### src/rtl/sram_port_arbiter.sv
// Shares one asynchronous SRAM port between a high-priority scanout reader and a
// buffered pixel writer, sequencing write strobes, bus turnaround and starvation relief.
module sram_port_arbiter #(
   parameter int ADDR_W       = 19,
   parameter int DATA_W       = 8,
   parameter int WR_DEPTH     = 4,
   parameter int WE_CYCLES    = 1,
   parameter int STARVE_LIMIT = 16
) (
   input  logic                      MainClk,
   input  logic                      Reset,
   input  logic                      RdReq,
   input  logic [ADDR_W-1:0]         RdAddr,
   output logic                      RdAck,
   output logic [DATA_W-1:0]         RdData,
   output logic                      RdValid,
   input  logic                      WrReq,
   input  logic [ADDR_W-1:0]         WrAddr,
   input  logic [DATA_W-1:0]         WrData,
   output logic                      WrReady,
   output logic [$clog2(WR_DEPTH):0] BufLevel,
   output logic [ADDR_W-1:0]         MemAddr,
   output logic [DATA_W-1:0]         MemDataOut,
   input  logic [DATA_W-1:0]         MemDataIn,
   output logic                      MemDataOE,
   output logic                      MemWE,
   output logic                      MemOE
);
   localparam int PTR_W = $clog2(WR_DEPTH);
   localparam int LVL_W = PTR_W + 1;
   localparam int STV_W = $clog2(STARVE_LIMIT + 1);
   localparam int PC_W  = (WE_CYCLES > 1) ? $clog2(WE_CYCLES) : 1;

   typedef enum logic [2:0] {
      ST_IDLE, ST_READ, ST_TURN, ST_WR_SETUP, ST_WR_PULSE, ST_WR_HOLD
   } state_t;

   state_t             state_q;
   logic [ADDR_W-1:0]  fifo_addr_q [WR_DEPTH];
   logic [DATA_W-1:0]  fifo_data_q [WR_DEPTH];
   logic [PTR_W-1:0]   wr_ptr_q;
   logic [PTR_W-1:0]   rd_ptr_q;
   logic [LVL_W-1:0]   level_q;
   logic [LVL_W-1:0]   level_d;
   logic               wr_ready_q;
   logic [ADDR_W-1:0]  wr_addr_q;
   logic [DATA_W-1:0]  wr_data_q;
   logic [STV_W-1:0]   starve_q;
   logic [STV_W-1:0]   starve_d;
   logic [PC_W-1:0]    pulse_cnt_q;
   logic               rd_ack_q;
   logic               rd_valid_q;
   logic [DATA_W-1:0]  rd_data_q;
   logic               mem_oe_n_q;
   logic               mem_we_n_q;
   logic               data_oe_q;

   logic               push;
   logic               pop;
   logic               buf_ne;
   logic               force_wr;
   logic               arb_point;
   logic               want_rd;
   logic               want_wr;
   logic               wr_phase;

   // Arbitration happens in IDLE, READ and WR_HOLD; TURN only finishes a read already chosen.
   always_comb begin
      buf_ne    = (level_q != '0);
      force_wr  = (starve_q == STV_W'(STARVE_LIMIT)) && buf_ne;
      arb_point = (state_q == ST_IDLE) || (state_q == ST_READ) || (state_q == ST_WR_HOLD);
      want_rd   = 1'b0;
      if (arb_point) begin
         want_rd = RdReq && !force_wr;
      end else if (state_q == ST_TURN) begin
         want_rd = RdReq;
      end
      want_wr = (arb_point || (state_q == ST_TURN)) && !want_rd && buf_ne;
      push    = WrReq && wr_ready_q;
      pop     = want_wr;
      level_d = level_q + LVL_W'(push) - LVL_W'(pop);

      starve_d = starve_q;
      if (!buf_ne || want_wr) begin
         starve_d = '0;
      end else if (want_rd && (state_q != ST_WR_HOLD) &&
                   (starve_q != STV_W'(STARVE_LIMIT))) begin
         starve_d = starve_q + STV_W'(1);
      end
   end

   // Write buffer storage: no reset so it maps onto RAM; the popped entry is read registered.
   always_ff @(posedge MainClk) begin
      if (push) begin
         fifo_addr_q[wr_ptr_q] <= WrAddr;
         fifo_data_q[wr_ptr_q] <= WrData;
      end
      if (pop) begin
         wr_addr_q <= fifo_addr_q[rd_ptr_q];
         wr_data_q <= fifo_data_q[rd_ptr_q];
      end
   end

   always_ff @(posedge MainClk) begin
      if (Reset) begin
         wr_ptr_q   <= '0;
         rd_ptr_q   <= '0;
         level_q    <= '0;
         wr_ready_q <= 1'b1;
         starve_q   <= '0;
      end else begin
         if (push) begin
            wr_ptr_q <= wr_ptr_q + PTR_W'(1);
         end
         if (pop) begin
            rd_ptr_q <= rd_ptr_q + PTR_W'(1);
         end
         level_q    <= level_d;
         wr_ready_q <= (level_d != LVL_W'(WR_DEPTH));
         starve_q   <= starve_d;
      end
   end

   // Outputs are registered as the strobes for the state being entered.
   always_ff @(posedge MainClk) begin
      if (Reset) begin
         state_q     <= ST_IDLE;
         rd_ack_q    <= 1'b0;
         rd_valid_q  <= 1'b0;
         rd_data_q   <= '0;
         mem_oe_n_q  <= 1'b1;
         mem_we_n_q  <= 1'b1;
         data_oe_q   <= 1'b0;
         pulse_cnt_q <= '0;
      end else begin
         rd_ack_q   <= 1'b0;
         mem_oe_n_q <= 1'b1;
         mem_we_n_q <= 1'b1;
         data_oe_q  <= 1'b0;
         rd_valid_q <= rd_ack_q;
         if (rd_ack_q) begin
            rd_data_q <= MemDataIn;
         end
         case (state_q)
            ST_WR_SETUP: begin
               state_q     <= ST_WR_PULSE;
               data_oe_q   <= 1'b1;
               mem_we_n_q  <= 1'b0;
               pulse_cnt_q <= PC_W'(WE_CYCLES - 1);
            end
            ST_WR_PULSE: begin
               data_oe_q <= 1'b1;
               if (pulse_cnt_q == '0) begin
                  state_q <= ST_WR_HOLD;
               end else begin
                  pulse_cnt_q <= pulse_cnt_q - PC_W'(1);
                  mem_we_n_q  <= 1'b0;
               end
            end
            default: begin
               if (want_rd && (state_q != ST_WR_HOLD)) begin
                  state_q    <= ST_READ;
                  rd_ack_q   <= 1'b1;
                  mem_oe_n_q <= 1'b0;
               end else if (want_rd) begin
                  state_q <= ST_TURN;
               end else if (want_wr) begin
                  state_q   <= ST_WR_SETUP;
                  data_oe_q <= 1'b1;
               end else begin
                  state_q <= ST_IDLE;
               end
            end
         endcase
      end
   end

   assign wr_phase = (state_q == ST_WR_SETUP) || (state_q == ST_WR_PULSE) ||
                     (state_q == ST_WR_HOLD);

   // The read address is taken live in the RdAck cycle so a registered requestor
   // can advance it every clock.
   assign MemAddr    = (state_q == ST_READ) ? RdAddr : (wr_phase ? wr_addr_q : '0);
   assign MemDataOut = wr_phase ? wr_data_q : '0;
   assign MemDataOE  = data_oe_q;
   assign MemWE      = mem_we_n_q;
   assign MemOE      = mem_oe_n_q;
   assign RdAck      = rd_ack_q;
   assign RdValid    = rd_valid_q;
   assign RdData     = rd_data_q;
   assign WrReady    = wr_ready_q;
   assign BufLevel   = level_q;

endmodule

### config.mk
export PLATFORM = ihp-sg13g2
export DESIGN_NAME = sram_port_arbiter
export DESIGN_NICKNAME = d
export VERILOG_FILES = /design/src/rtl/sram_port_arbiter.sv
export SDC_FILE = /design/constraint.sdc
export NUM_CORES = 1
export LEC_CHECK = 0
export BUFFER_PORTS_ARGS = -buffer_cell sg13g2_buf_2
export CAP_MARGIN = 20
export CORE_MARGIN = 35
export CORE_UTILIZATION = 59
export CTS_BUF_LIST = sg13g2_buf_8
export DETAILED_ROUTE_END_ITERATION = 8
export GPL_TIMING_DRIVEN = 1
export PLACE_DENSITY = 0.84
export REMOVE_ABC_BUFFERS = 1
export SYNTH_ARGS = -nofsm -noshare
export SYNTH_HDL_FRONTEND = slang
export SYNTH_SLANG_ARGS = --single-unit
### constraint.sdc
create_clock -name MainClk -period 1.55 [get_ports MainClk]
set_input_delay 0.0775 -clock MainClk [delete_from_list [all_inputs] [get_ports MainClk]]
set_output_delay 0.0775 -clock MainClk [all_outputs]
set_load 0.005 [all_outputs]
==> run metrics, run 1 <==
top_reg_cell synth dfrbpq_1; Synth area leader dfrbpq_1; post-synthesis sequential area ratio 0.594; largest net degree at the start of global routing 17; Synth cell types 32; CTS sink count 164; Final ANT Viol Nets 0; row cnt 39; DR WL/cell 29.8 um; die area 49000 sq um; status finished with violations; TritonCTS clock tree built; cell area after synthesis 13500 sq um; Port Buffers 101; # Taps 0; worst-path maximum fanout 8; Final GP Congestion 0.558; most frequent cells after synthesis 164 x dfrbpq_1, 138 x mux2_1, 28 x inv_1; actual slew at the worst max-slew pin 0.391 ns; max-fanout violation count 1; synthesis-stage register bit count 164; first-pass GRT wire length 40700 um; worst vdd ir 7060 uV; Arr. time, crit path 1.36 ns; vias in the first global route 5583; syn_area_per_cell 25.0 sq um; drt first-iter violations 228; Storage cell area 8040 sq um; Clk Tree Root Cell buf_8; RSZ-0062 raised after global routing false; area of the multi-input gates 4980 sq um; most common cell in the netlist dfrbpq_1; share of cells above drive strength 1 0.202; Pre-Repair DR Iteration Count 4; core area 22300 sq um; Chip Width 221 um; Vias 5091; failing checks max-fanout violations; grt ovf 0; Area growth syn-to-layout 30.0%; Die Y 221 um; Crit. End Element output pin; Synth area leaders dfrbpq_1 59%, mux2_1 19%, mux4_1 7.6%; Residual DRC 0; fin crit period 1.43 ns; Worst-path clk slew 0.03 ns; CTS max path bufs 3; initial antenna violation count 0; Leakage Power 438 nW; final setup skew 0.00727 ns; NumNets Final 967; Layout fillers 814; CP Class reg -> out; final period utilization 0.926; Post-Syn Instances 540; fmax 697 MHz; power per cell area 799 nW/um^2; htree depth 5; IO Count 102; Syn. warnings 1; worst skew pair latency 0.31 ns; Ant. Diodes 0; WHS 0.0799 ns; Vias/cell 5.59; Placed Area 15800 sq um; final wirelength 27200 um; CTS Buf Count 49; WP data required 1.47 ns; post-synth top area share 0.594; post-route cell area 17600 sq um; Critical Path Source Type flop; initial core utilization 0.607; Final Slew Violations 0; relative slew slack 0.844; Worst Hold Class in -> reg; HPWL after DPL 19800 um; gr usage total 0.0737; Max-cap violations 0; Fin. Hold Viols 0; # setup viols final 0
-- worst max-delay path: stages, from the launching register on --
cell	delay, ns
dfrbpq_2	0.22
nand2_2	0.09
o21ai_1	0.19
buf_2	0.16
buf_2	0.15
a22oi_1	0.11
inv_1	0.05
buf_2	0.08
-- per-stage QoR --
step / setup slack, ns / utilization / power [mW] / std cells / TNS, ns
2_1_floorplan: -0.482 / - / 9.65 / 665 / -39.65
3_3_place_gp: 0.217 / 0.707 / 10.2 / 816 / 0
3_5_place_dp: 0.158 / 0.707 / 10.4 / 816 / 0
4_1_cts: 0.00153 / 0.786 / 14.0 / 905 / 0
5_1_grt: 0.0124 / 0.789 / 14.5 / 911 / 0
6_report: 0.115 / 0.789 / 14.0 / 911 / 0
-- layer usage --
metal	track usage	wire length, um	part of all wire	up-vias
Metal2	0.193	15500	0.57	2337
Metal5	0	0	0	-
Metal4	0.000355	410	0.015	0
Metal3	0.110	11300	0.41	74
Metal1	-	-	-	2680
-- worst paths after layout --
check | slack [ns] | startpoint | endpoint | cells past startpoint
max reg2reg | 0.12 | starve_q[2] | wr_addr_q[13] | 6
min reg2reg | 0.31 | RdData[2] | RdData[2] | 2
max | 0.12 | state_q[0] | MemAddr[3] | 7
min | 0.08 | RdReq | WrReady | 4
-- cell type report --
| type | count | share of cell area |
|---|---|---|
| clock buffer | 49 | 0.0657 |
| sequential | 164 | 0.457 |
| clock inverter | 4 | 0.00124 |
| multi-input combinational | 309 | 0.283 |
| timing repair buffer | 193 | 0.117 |
| tie | 164 | 0.0677 |
| inverter | 28 | 0.00867 |
-- report_power, final --
group          switching, mW  internal [mW]  total (mW)
sequential             0.566           7.59        8.16
clock                   1.26           2.32        3.58
combinational          0.807           1.50        2.30
-- cells in the final DEF, fill, tap and decap left out, types with 16 or more instances in the layout --
cell type,instances
buf_2,117
inv_1,32
dlygate4sd3_1,36
mux2_1,138
mux4_1,27
buf_1,31
nor2_1,16
dfrbpq_1,162
buf_8,54
tiehi,164
a22oi_1,20
-- state kept, by name, summed over array words and instances (netlist names) --
name,cells
BufLevel,3
wr_data_q,8
wr_ptr_q,2
rd_ptr_q,2
state_q,3
starve_q,5
MemDataOE,1
RdAck,1
fifo_addr_q,76
fifo_data_q,32
RdData,8
wr_addr_q,19
RdValid,1
MemOE,1
MemWE,1
WrReady,1
-- cell families (layout without fill, tap and decap cells) --
kind of cell | count (synthesis) | count (layout) | synth area share
multiplexers | 165 | 165 | 0.261
flip-flops | 164 | 164 | 0.594
AND/OR/NAND/NOR | 89 | 89 | 0.0624
buffers and inverters | 66 | 274 | 0.0380
AO/OA/AOI/OAI | 45 | 45 | 0.0332
XOR/XNOR | 10 | 10 | 0.0107
other | 1 | 164 | 0.000537
-- what timing repair did --
action,4_1_cts,5_1_grt
setup endpoints to repair,16,19
endpoints found under the hold margin,113,0
pin swaps,0,1
setup buffers,0,6
resized for setup,2,7
gates cloned,0,0
hold buffers,36,0
Note: power is estimated with default switching activity, not from simulation.
==> inputs of run 2 (changes only) <==
--- a/config.mk
+++ b/config.mk
@@ -8,11 +8,11 @@
 export BUFFER_PORTS_ARGS = -buffer_cell sg13g2_buf_2
 export CAP_MARGIN = 20
 export CORE_MARGIN = 35
-export CORE_UTILIZATION = 59
+export CORE_UTILIZATION = 63
 export CTS_BUF_LIST = sg13g2_buf_8
 export DETAILED_ROUTE_END_ITERATION = 8
 export GPL_TIMING_DRIVEN = 1
-export PLACE_DENSITY = 0.84
+export PLACE_DENSITY = 0.89
 export REMOVE_ABC_BUFFERS = 1
 export SYNTH_ARGS = -nofsm -noshare
 export SYNTH_HDL_FRONTEND = slang
==> constraint.sdc (replaced) <==
create_clock -name MainClk -period 1.75 [get_ports MainClk]
set_input_delay 0.0875 -clock MainClk [delete_from_list [all_inputs] [get_ports MainClk]]
set_output_delay 0.0875 -clock MainClk [all_outputs]
set_load 0.005 [all_outputs]
==> run 2 against run 1 <==
  * The flow still finishes with violations (max-fanout violations)
  * Critical path depth stayed put
  * Global-route usage is 0.15 points higher
  * Non-clock buffer count is 13 lower
  * Routed wire length is 0.89% lower
  * Critical endpoint is now MemAddr[1]
  * Largest cell class unchanged
==> run metrics, run 2 (same netlist as run 1, synthesis figures left out) <==
total power 12.4 mW (-12%); Port Buffers 101 (unchanged); cts repair resizes 0 (-2); Critical Path, Cell by Cell nand2_1 -> o21ai_1 -> buf_2 -> buf_1 -> a22oi_1 -> inv_1 -> buf_2; Critical Path Source Type flop; HPWL after DPL 19600 um (-0.72%); crit-path most repeated cell buf_2; CP Buf/Inv Count 4 (unchanged); Residual DRC 0 (unchanged); Crit. End Element output pin; # Taps 0 (unchanged); final setup skew 0.00602 ns (-0.00124 ns); Final ANT Viol Nets 0 (unchanged); P_sw 2.32 mW (-12%); Ant. Diodes 0 (unchanged); Regs by FF count fifo_addr_q x76, fifo_data_q x32, wr_addr_q x19; initial core utilization 0.643 (+0.0364); worst skew pair latency 0.30 ns (about the same); Vias 5163 (+1.4%); power per cell area 714 nW/um^2 (-11%); vias in the first global route 5579 (-0.072%); Arr. time, crit path 1.48 ns (+0.12 ns); status finished with violations; WP data required 1.66 ns (+0.19 ns); initial antenna violation count 0 (unchanged); clock share of power 0.256 (about the same); fin util 0.823 (+0.0342); CTS Buf Count 49 (unchanged); power share of the sequential group 0.585 (+0.004); largest net degree at the start of global routing 17 (unchanged); DR WL/cell 30.0 um (+0.55%); IO Count 102 (unchanged); Comb pwr share 0.160 (-0.004); actual slew at the worst max-slew pin 0.533 ns (+0.141 ns); relative slew slack 0.787 (-0.0564); commonest cells after routing, fill and taps aside 164 x dfrbpq_1, 164 x tiehi, 138 x mux2_1, 108 x buf_2, 50 x buf_8; Vias/cell 5.75 (+2.9%); cell-internal power 10.0 mW (-12%); Worst-path clk slew 0.03 ns (about the same); row cnt 38 (-2.6%); grt ovf 0 (unchanged); NumNets Final 954 (-1.3%); critical path's slowest cell dfrbpq_1; Pre-Repair DR Iteration Count 6 (+2); Area growth syn-to-layout 28.0%; Final GP Congestion 0.561 (+0.66%); Reg with most FFs fifo_addr_q; max-fanout violation count 1 (unchanged); Final Slew Violations 0 (unchanged); Max-cap violations 0 (unchanged); Chip Width 217 um (-2.2%); htree depth 5 (unchanged); RSZ-0062 raised after global routing false; Largest register FFs 76 (unchanged); gr usage total 0.0752 (+0.00151); max incr delay on CP 0.25 ns (+0.03 ns); TritonCTS clock tree built; fin crit period 1.56 ns; worst-path maximum fanout 8 (unchanged); Worst Hold Class in -> reg; final period utilization 0.894; Clk Tree Root Cell buf_8; failing checks max-fanout violations; Die Y 217 um (-2.2%); # setup viols final 0 (unchanged); Crit path max-delay family buffers and inverters; CTS max path bufs 3 (unchanged); Fin. Hold Viols 0 (unchanged); first-pass GRT wire length 41000 um (+0.87%); Leakage Power 383 nW (-12%); CP Class reg -> out; drt first-iter violations 237 (+3.9%); worst vdd ir 6920 uV (-2.0%); sw frac 0.187 (about the same); die area 46900 sq um (-4.4%); core area 21000 sq um (-5.7%); fmax 639 MHz; share of cells above drive strength 1 0.183 (-0.0193); final wirelength 26900 um (-0.89%); CTS sink count 164 (unchanged)
-- run 2: cell count changes in the layout (fill, tap and decap cells not counted), moves of 2 or more --
cell | previous run | this run
buf_1 | 31 | 42
buf_4 | 4 | 0
dfrbpq_1 | 162 | 164
buf_2 | 117 | 108
dlygate4sd3_1 | 36 | 29
buf_8 | 54 | 50
dfrbpq_2 | 2 | 0
-- run 2: metrics by stage --
step / setup WS, ns / std cells / TNS, ns / hold WS (ns) / area (sq um)
2_1_floorplan: -0.282 / 665 / -15.46 / 0.140 / 14300
3_3_place_gp: 0.367 / 813 / 0 / 0.266 / 15600
3_5_place_dp: 0.305 / 813 / 0 / 0.272 / 15600
4_1_cts: 0.188 / 898 / 0 / 0.000437 / 17300
5_1_grt: 0.0559 / 898 / 0 / 0.00303 / 17300
6_report: 0.185 / 898 / 0 / 0.0153 / 17300
-- run 2: worst reg2reg max path: stages, from the launching register on --
cell and delay [ns]:
dfrbpq_1 0.19, nand2_1 0.13, nor3_1 0.45, buf_1 0.31, mux2_1 0.22
-- run 2: power groups by stage --
| stage | Clock (mW) | Sequential [mW] | Combinational [mW] |
|---|---|---|---|
| after CTS | 3.16 | 7.22 | 1.96 |
| after detailed placement | 0 | 7.25 | 1.89 |
| after global routing | 3.32 | 7.32 | 2.13 |
| after floorplan | 0 | 7.11 | 1.45 |
| after global placement | 0 | 7.19 | 1.82 |
| final | 3.16 | 7.22 | 1.97 |
-- run 2: final timing paths --
kind	slack (ns)	cells after the start	endpoint	from
worst min register to register	0.31	2	RdData[3]	RdData[3]
worst min-delay path	0.02	2	fifo_addr_q[0][16]	WrAddr[16]
worst max register to register	0.33	4	fifo_addr_q[2][11]	WrReady
worst max-delay path	0.19	7	MemAddr[1]	state_q[0]
-- run 2: repair_timing --
action,in CTS,in global routing
setup buffers,3,0
hold endpoints to repair,62,0
endpoints found under the setup margin,4,0
hold buffers,29,0
-- run 2: per-layer routing --
metal,GRT usage,wire [um],up-vias,part of all wire
Metal1,-,-,2645,-
Metal2,0.191,14800,2414,0.55
Metal3,0.116,11400,100,0.42
Metal4,0.00191,705,4,0.026
Metal5,0,10,-,0.00037
-- run 2: cell type report --
cell class | count | area, sq um
Sequential cell | 164 | 8030
Multi-Input combinational cell | 309 | 4970
Clock inverter | 4 | 21.8
Timing Repair Buffer | 180 | 1780
Tie cell | 164 | 1190
Inverter | 28 | 152
Fill cell | 667 | 3720
Clock buffer | 49 | 1160
==> inputs of run 3 (changes only) <==
--- a/config.mk
+++ b/config.mk
@@ -13,6 +13,7 @@
 export DETAILED_ROUTE_END_ITERATION = 8
 export GPL_TIMING_DRIVEN = 1
 export PLACE_DENSITY = 0.89
+export RECOVER_POWER = 50
 export REMOVE_ABC_BUFFERS = 1
 export SYNTH_ARGS = -nofsm -noshare
 export SYNTH_HDL_FRONTEND = slang
==> run 3 against run 2 <==
  * The run still ends with max-fanout violations unresolved
  * Setup slack got worse by 0.029 ns
  * Highest routed layer unchanged
  * Clock power hardly changed
  * Critical endpoint is now wr_addr_q[13]
  * Sequential power about the same
  * Total power is essentially flat
  * Die area stayed put
  * Hold slack improved by 0.00054 ns
  * Non-clock buffer count unchanged
  * Fmax is 1.8% lower
  * Critical path depth decreased by 1
==> run metrics, run 3 (same netlist as run 1, synthesis figures left out) <==
status finished with violations; failing checks max-fanout violations; Final GP Congestion 0.561 (unchanged); post-route cell area 17300 sq um (-0.29%); Crit. End Element flop; share of cells above drive strength 1 0.159 (-0.0234); Residual DRC 0 (unchanged); Layout fillers 686 (+2.8%); first-pass GRT wire length 41000 um (unchanged); NumNets Final 954 (unchanged); total power 12.3 mW (about the same); Metal3 wire length 11400 um (-0.75%); Die Y 217 um (unchanged); initial antenna violation count 0 (unchanged); Worst-path clk slew 0.02 ns (about the same); RSZ-0062 raised after global routing false; fin crit period 1.59 ns (+0.0295 ns); Final Slew Violations 0 (unchanged); Port Buffers 101 (unchanged); power share of the sequential group 0.585 (about the same); Clk Tree Root Cell buf_8; Critical Path Source Type flop; cts repair resizes 0 (unchanged); commonest cells after routing, fill and taps aside 164 x dfrbpq_1, 164 x tiehi, 138 x mux2_1, 89 x buf_2, 61 x buf_1; Pre-Repair DR Iteration Count 4 (-2); htree depth 5 (unchanged); Comb pwr share 0.159 (about the same); Placed Area 15600 sq um (unchanged); DP Cell Count 813 (unchanged); Final ANT Viol Nets 0 (unchanged); final wirelength 26800 um (-0.37%); Non-Filler Instances 898 (unchanged); final worst slack 0.156 ns (-0.0295 ns); initial core utilization 0.643 (unchanged); core area 21000 sq um (unchanged); largest net degree at the start of global routing 17 (unchanged); die area 46900 sq um (unchanged); IO Count 102 (unchanged); worst-path maximum fanout 8 (unchanged); Ant. Diodes 0 (unchanged); CTS max path bufs 3 (unchanged); CTS sink count 164 (unchanged); sw frac 0.187 (about the same); pre-CTS WS 0.305 ns (unchanged); Fin. Hold Viols 0 (unchanged); Vias/cell 5.72 (-0.46%); actual slew at the worst max-slew pin 0.518 ns (-0.0148 ns); Arr. time, crit path 1.77 ns (+0.29 ns); row cnt 38 (unchanged); TritonCTS clock tree built; vias in the first global route 5579 (unchanged); # setup viols final 0 (unchanged); Largest register FFs 76 (unchanged); DR WL/cell 29.9 um (-0.37%); max-fanout violation count 1 (unchanged); Metal2 WL 14600 um (-1.1%); CP Class reg -> reg; WP data required 1.92 ns (+0.26 ns); DR WL Metal4 859 um (+22%); HPWL after DPL 19600 um (unchanged); # Taps 0 (unchanged); P_sw 2.31 mW (about the same); cell-internal power 10.0 mW (about the same); final period utilization 0.911 (+0.0169); worst skew pair latency 0.30 ns (about the same); Reg with most FFs fifo_addr_q; grt ovf 0 (unchanged); Storage cell area 8030 sq um (unchanged); fmax 627 MHz (-1.8%); clock share of power 0.256 (about the same); Area growth syn-to-layout 27.6%; Regs by FF count fifo_addr_q x76, fifo_data_q x32, wr_addr_q x19; CTS Buf Count 49 (unchanged); Worst Hold Class in -> reg; drt first-iter violations 265 (+12%); relative slew slack 0.793 (+0.00589); power per cell area 715 nW/um^2 (+0.22%); gr usage total 0.0752 (unchanged); final setup skew 0.00688 ns (+0.000860 ns); Leakage Power 382 nW (-0.37%); area of the multi-input gates 4960 sq um (-0.33%); Chip Width 217 um (unchanged); Vias 5139 (-0.46%); worst vdd ir 6910 uV (-0.13%); Max-cap violations 0 (unchanged)
[run 3: cell types whose count changed in the layout (fill, tap and decap cells not counted)]
cell     delta
buf_2      -19
nor4_1      +1
nor4_2      -1
buf_1      +19
a21oi_2     -1
a21oi_1     +1
[run 3: final timing paths]
kind               startpoint                  to  slack [ns]  depth (start not counted)
setup / recovery  starve_q[1]       wr_addr_q[13]        0.16                          6
hold reg to reg     RdData[6]           RdData[6]        0.31                          2
setup reg to reg  starve_q[1]       wr_addr_q[13]        0.16                          6
hold / removal     WrAddr[16]  fifo_addr_q[0][16]        0.02                          2
[run 3: repair_timing]
item | CTS | global route
hold buffers | 29 | 0
hold endpoints to repair | 62 | 0
endpoints found under the setup margin | 4 | 0
setup buffers | 3 | 0
[run 3: layout make-up]
| cell class | instances | share of cell area |
|---|---|---|
| inverters | 28 | 0.00883 |
| flip-flops and latches | 164 | 0.466 |
| multi-input cells | 309 | 0.287 |
| clock inverters | 4 | 0.00126 |
| tie cells | 164 | 0.0690 |
| clock buffers | 49 | 0.0670 |
| repair buffers | 180 | 0.101 |
[run 3: metal layers]
| layer | part of all wire | vias up | global-route usage |
|---|---|---|---|
| Metal5 | 0.00034 | - | 0 |
| Metal4 | 0.032 | 2 | 0.00191 |
| Metal3 | 0.42 | 116 | 0.116 |
| Metal2 | 0.54 | 2376 | 0.191 |
| Metal1 | - | 2645 | - |
[run 3: power by group through the flow]
stage	combinational [mW]	clock [mW]	sequential (mW)
3_5_place_dp	1.89	0	7.25
4_1_cts	1.96	3.16	7.22
6_report	1.96	3.16	7.22
2_1_floorplan	1.45	0	7.11
3_3_place_gp	1.82	0	7.19
5_1_grt	2.12	3.32	7.32
[run 3: worst max-delay path: stages (launching register included)]
cell	delay [ns]
dfrbpq_1	0.21
nor4_1	0.32
a21oi_1	0.24
nor3_2	0.16
buf_8	0.12
buf_1	0.21
mux2_1	0.22
[run 3: through the flow]
stage / TNS [ns] / hold WS [ns] / util
final: 0 / 0.0158 / 0.821
after global routing: 0 / 0.00303 / 0.821
after CTS: 0 / 0.000437 / 0.823
after detailed placement: 0 / 0.272 / 0.743
after global placement: 0 / 0.266 / 0.743
after floorplan: -15.46 / 0.140 / -
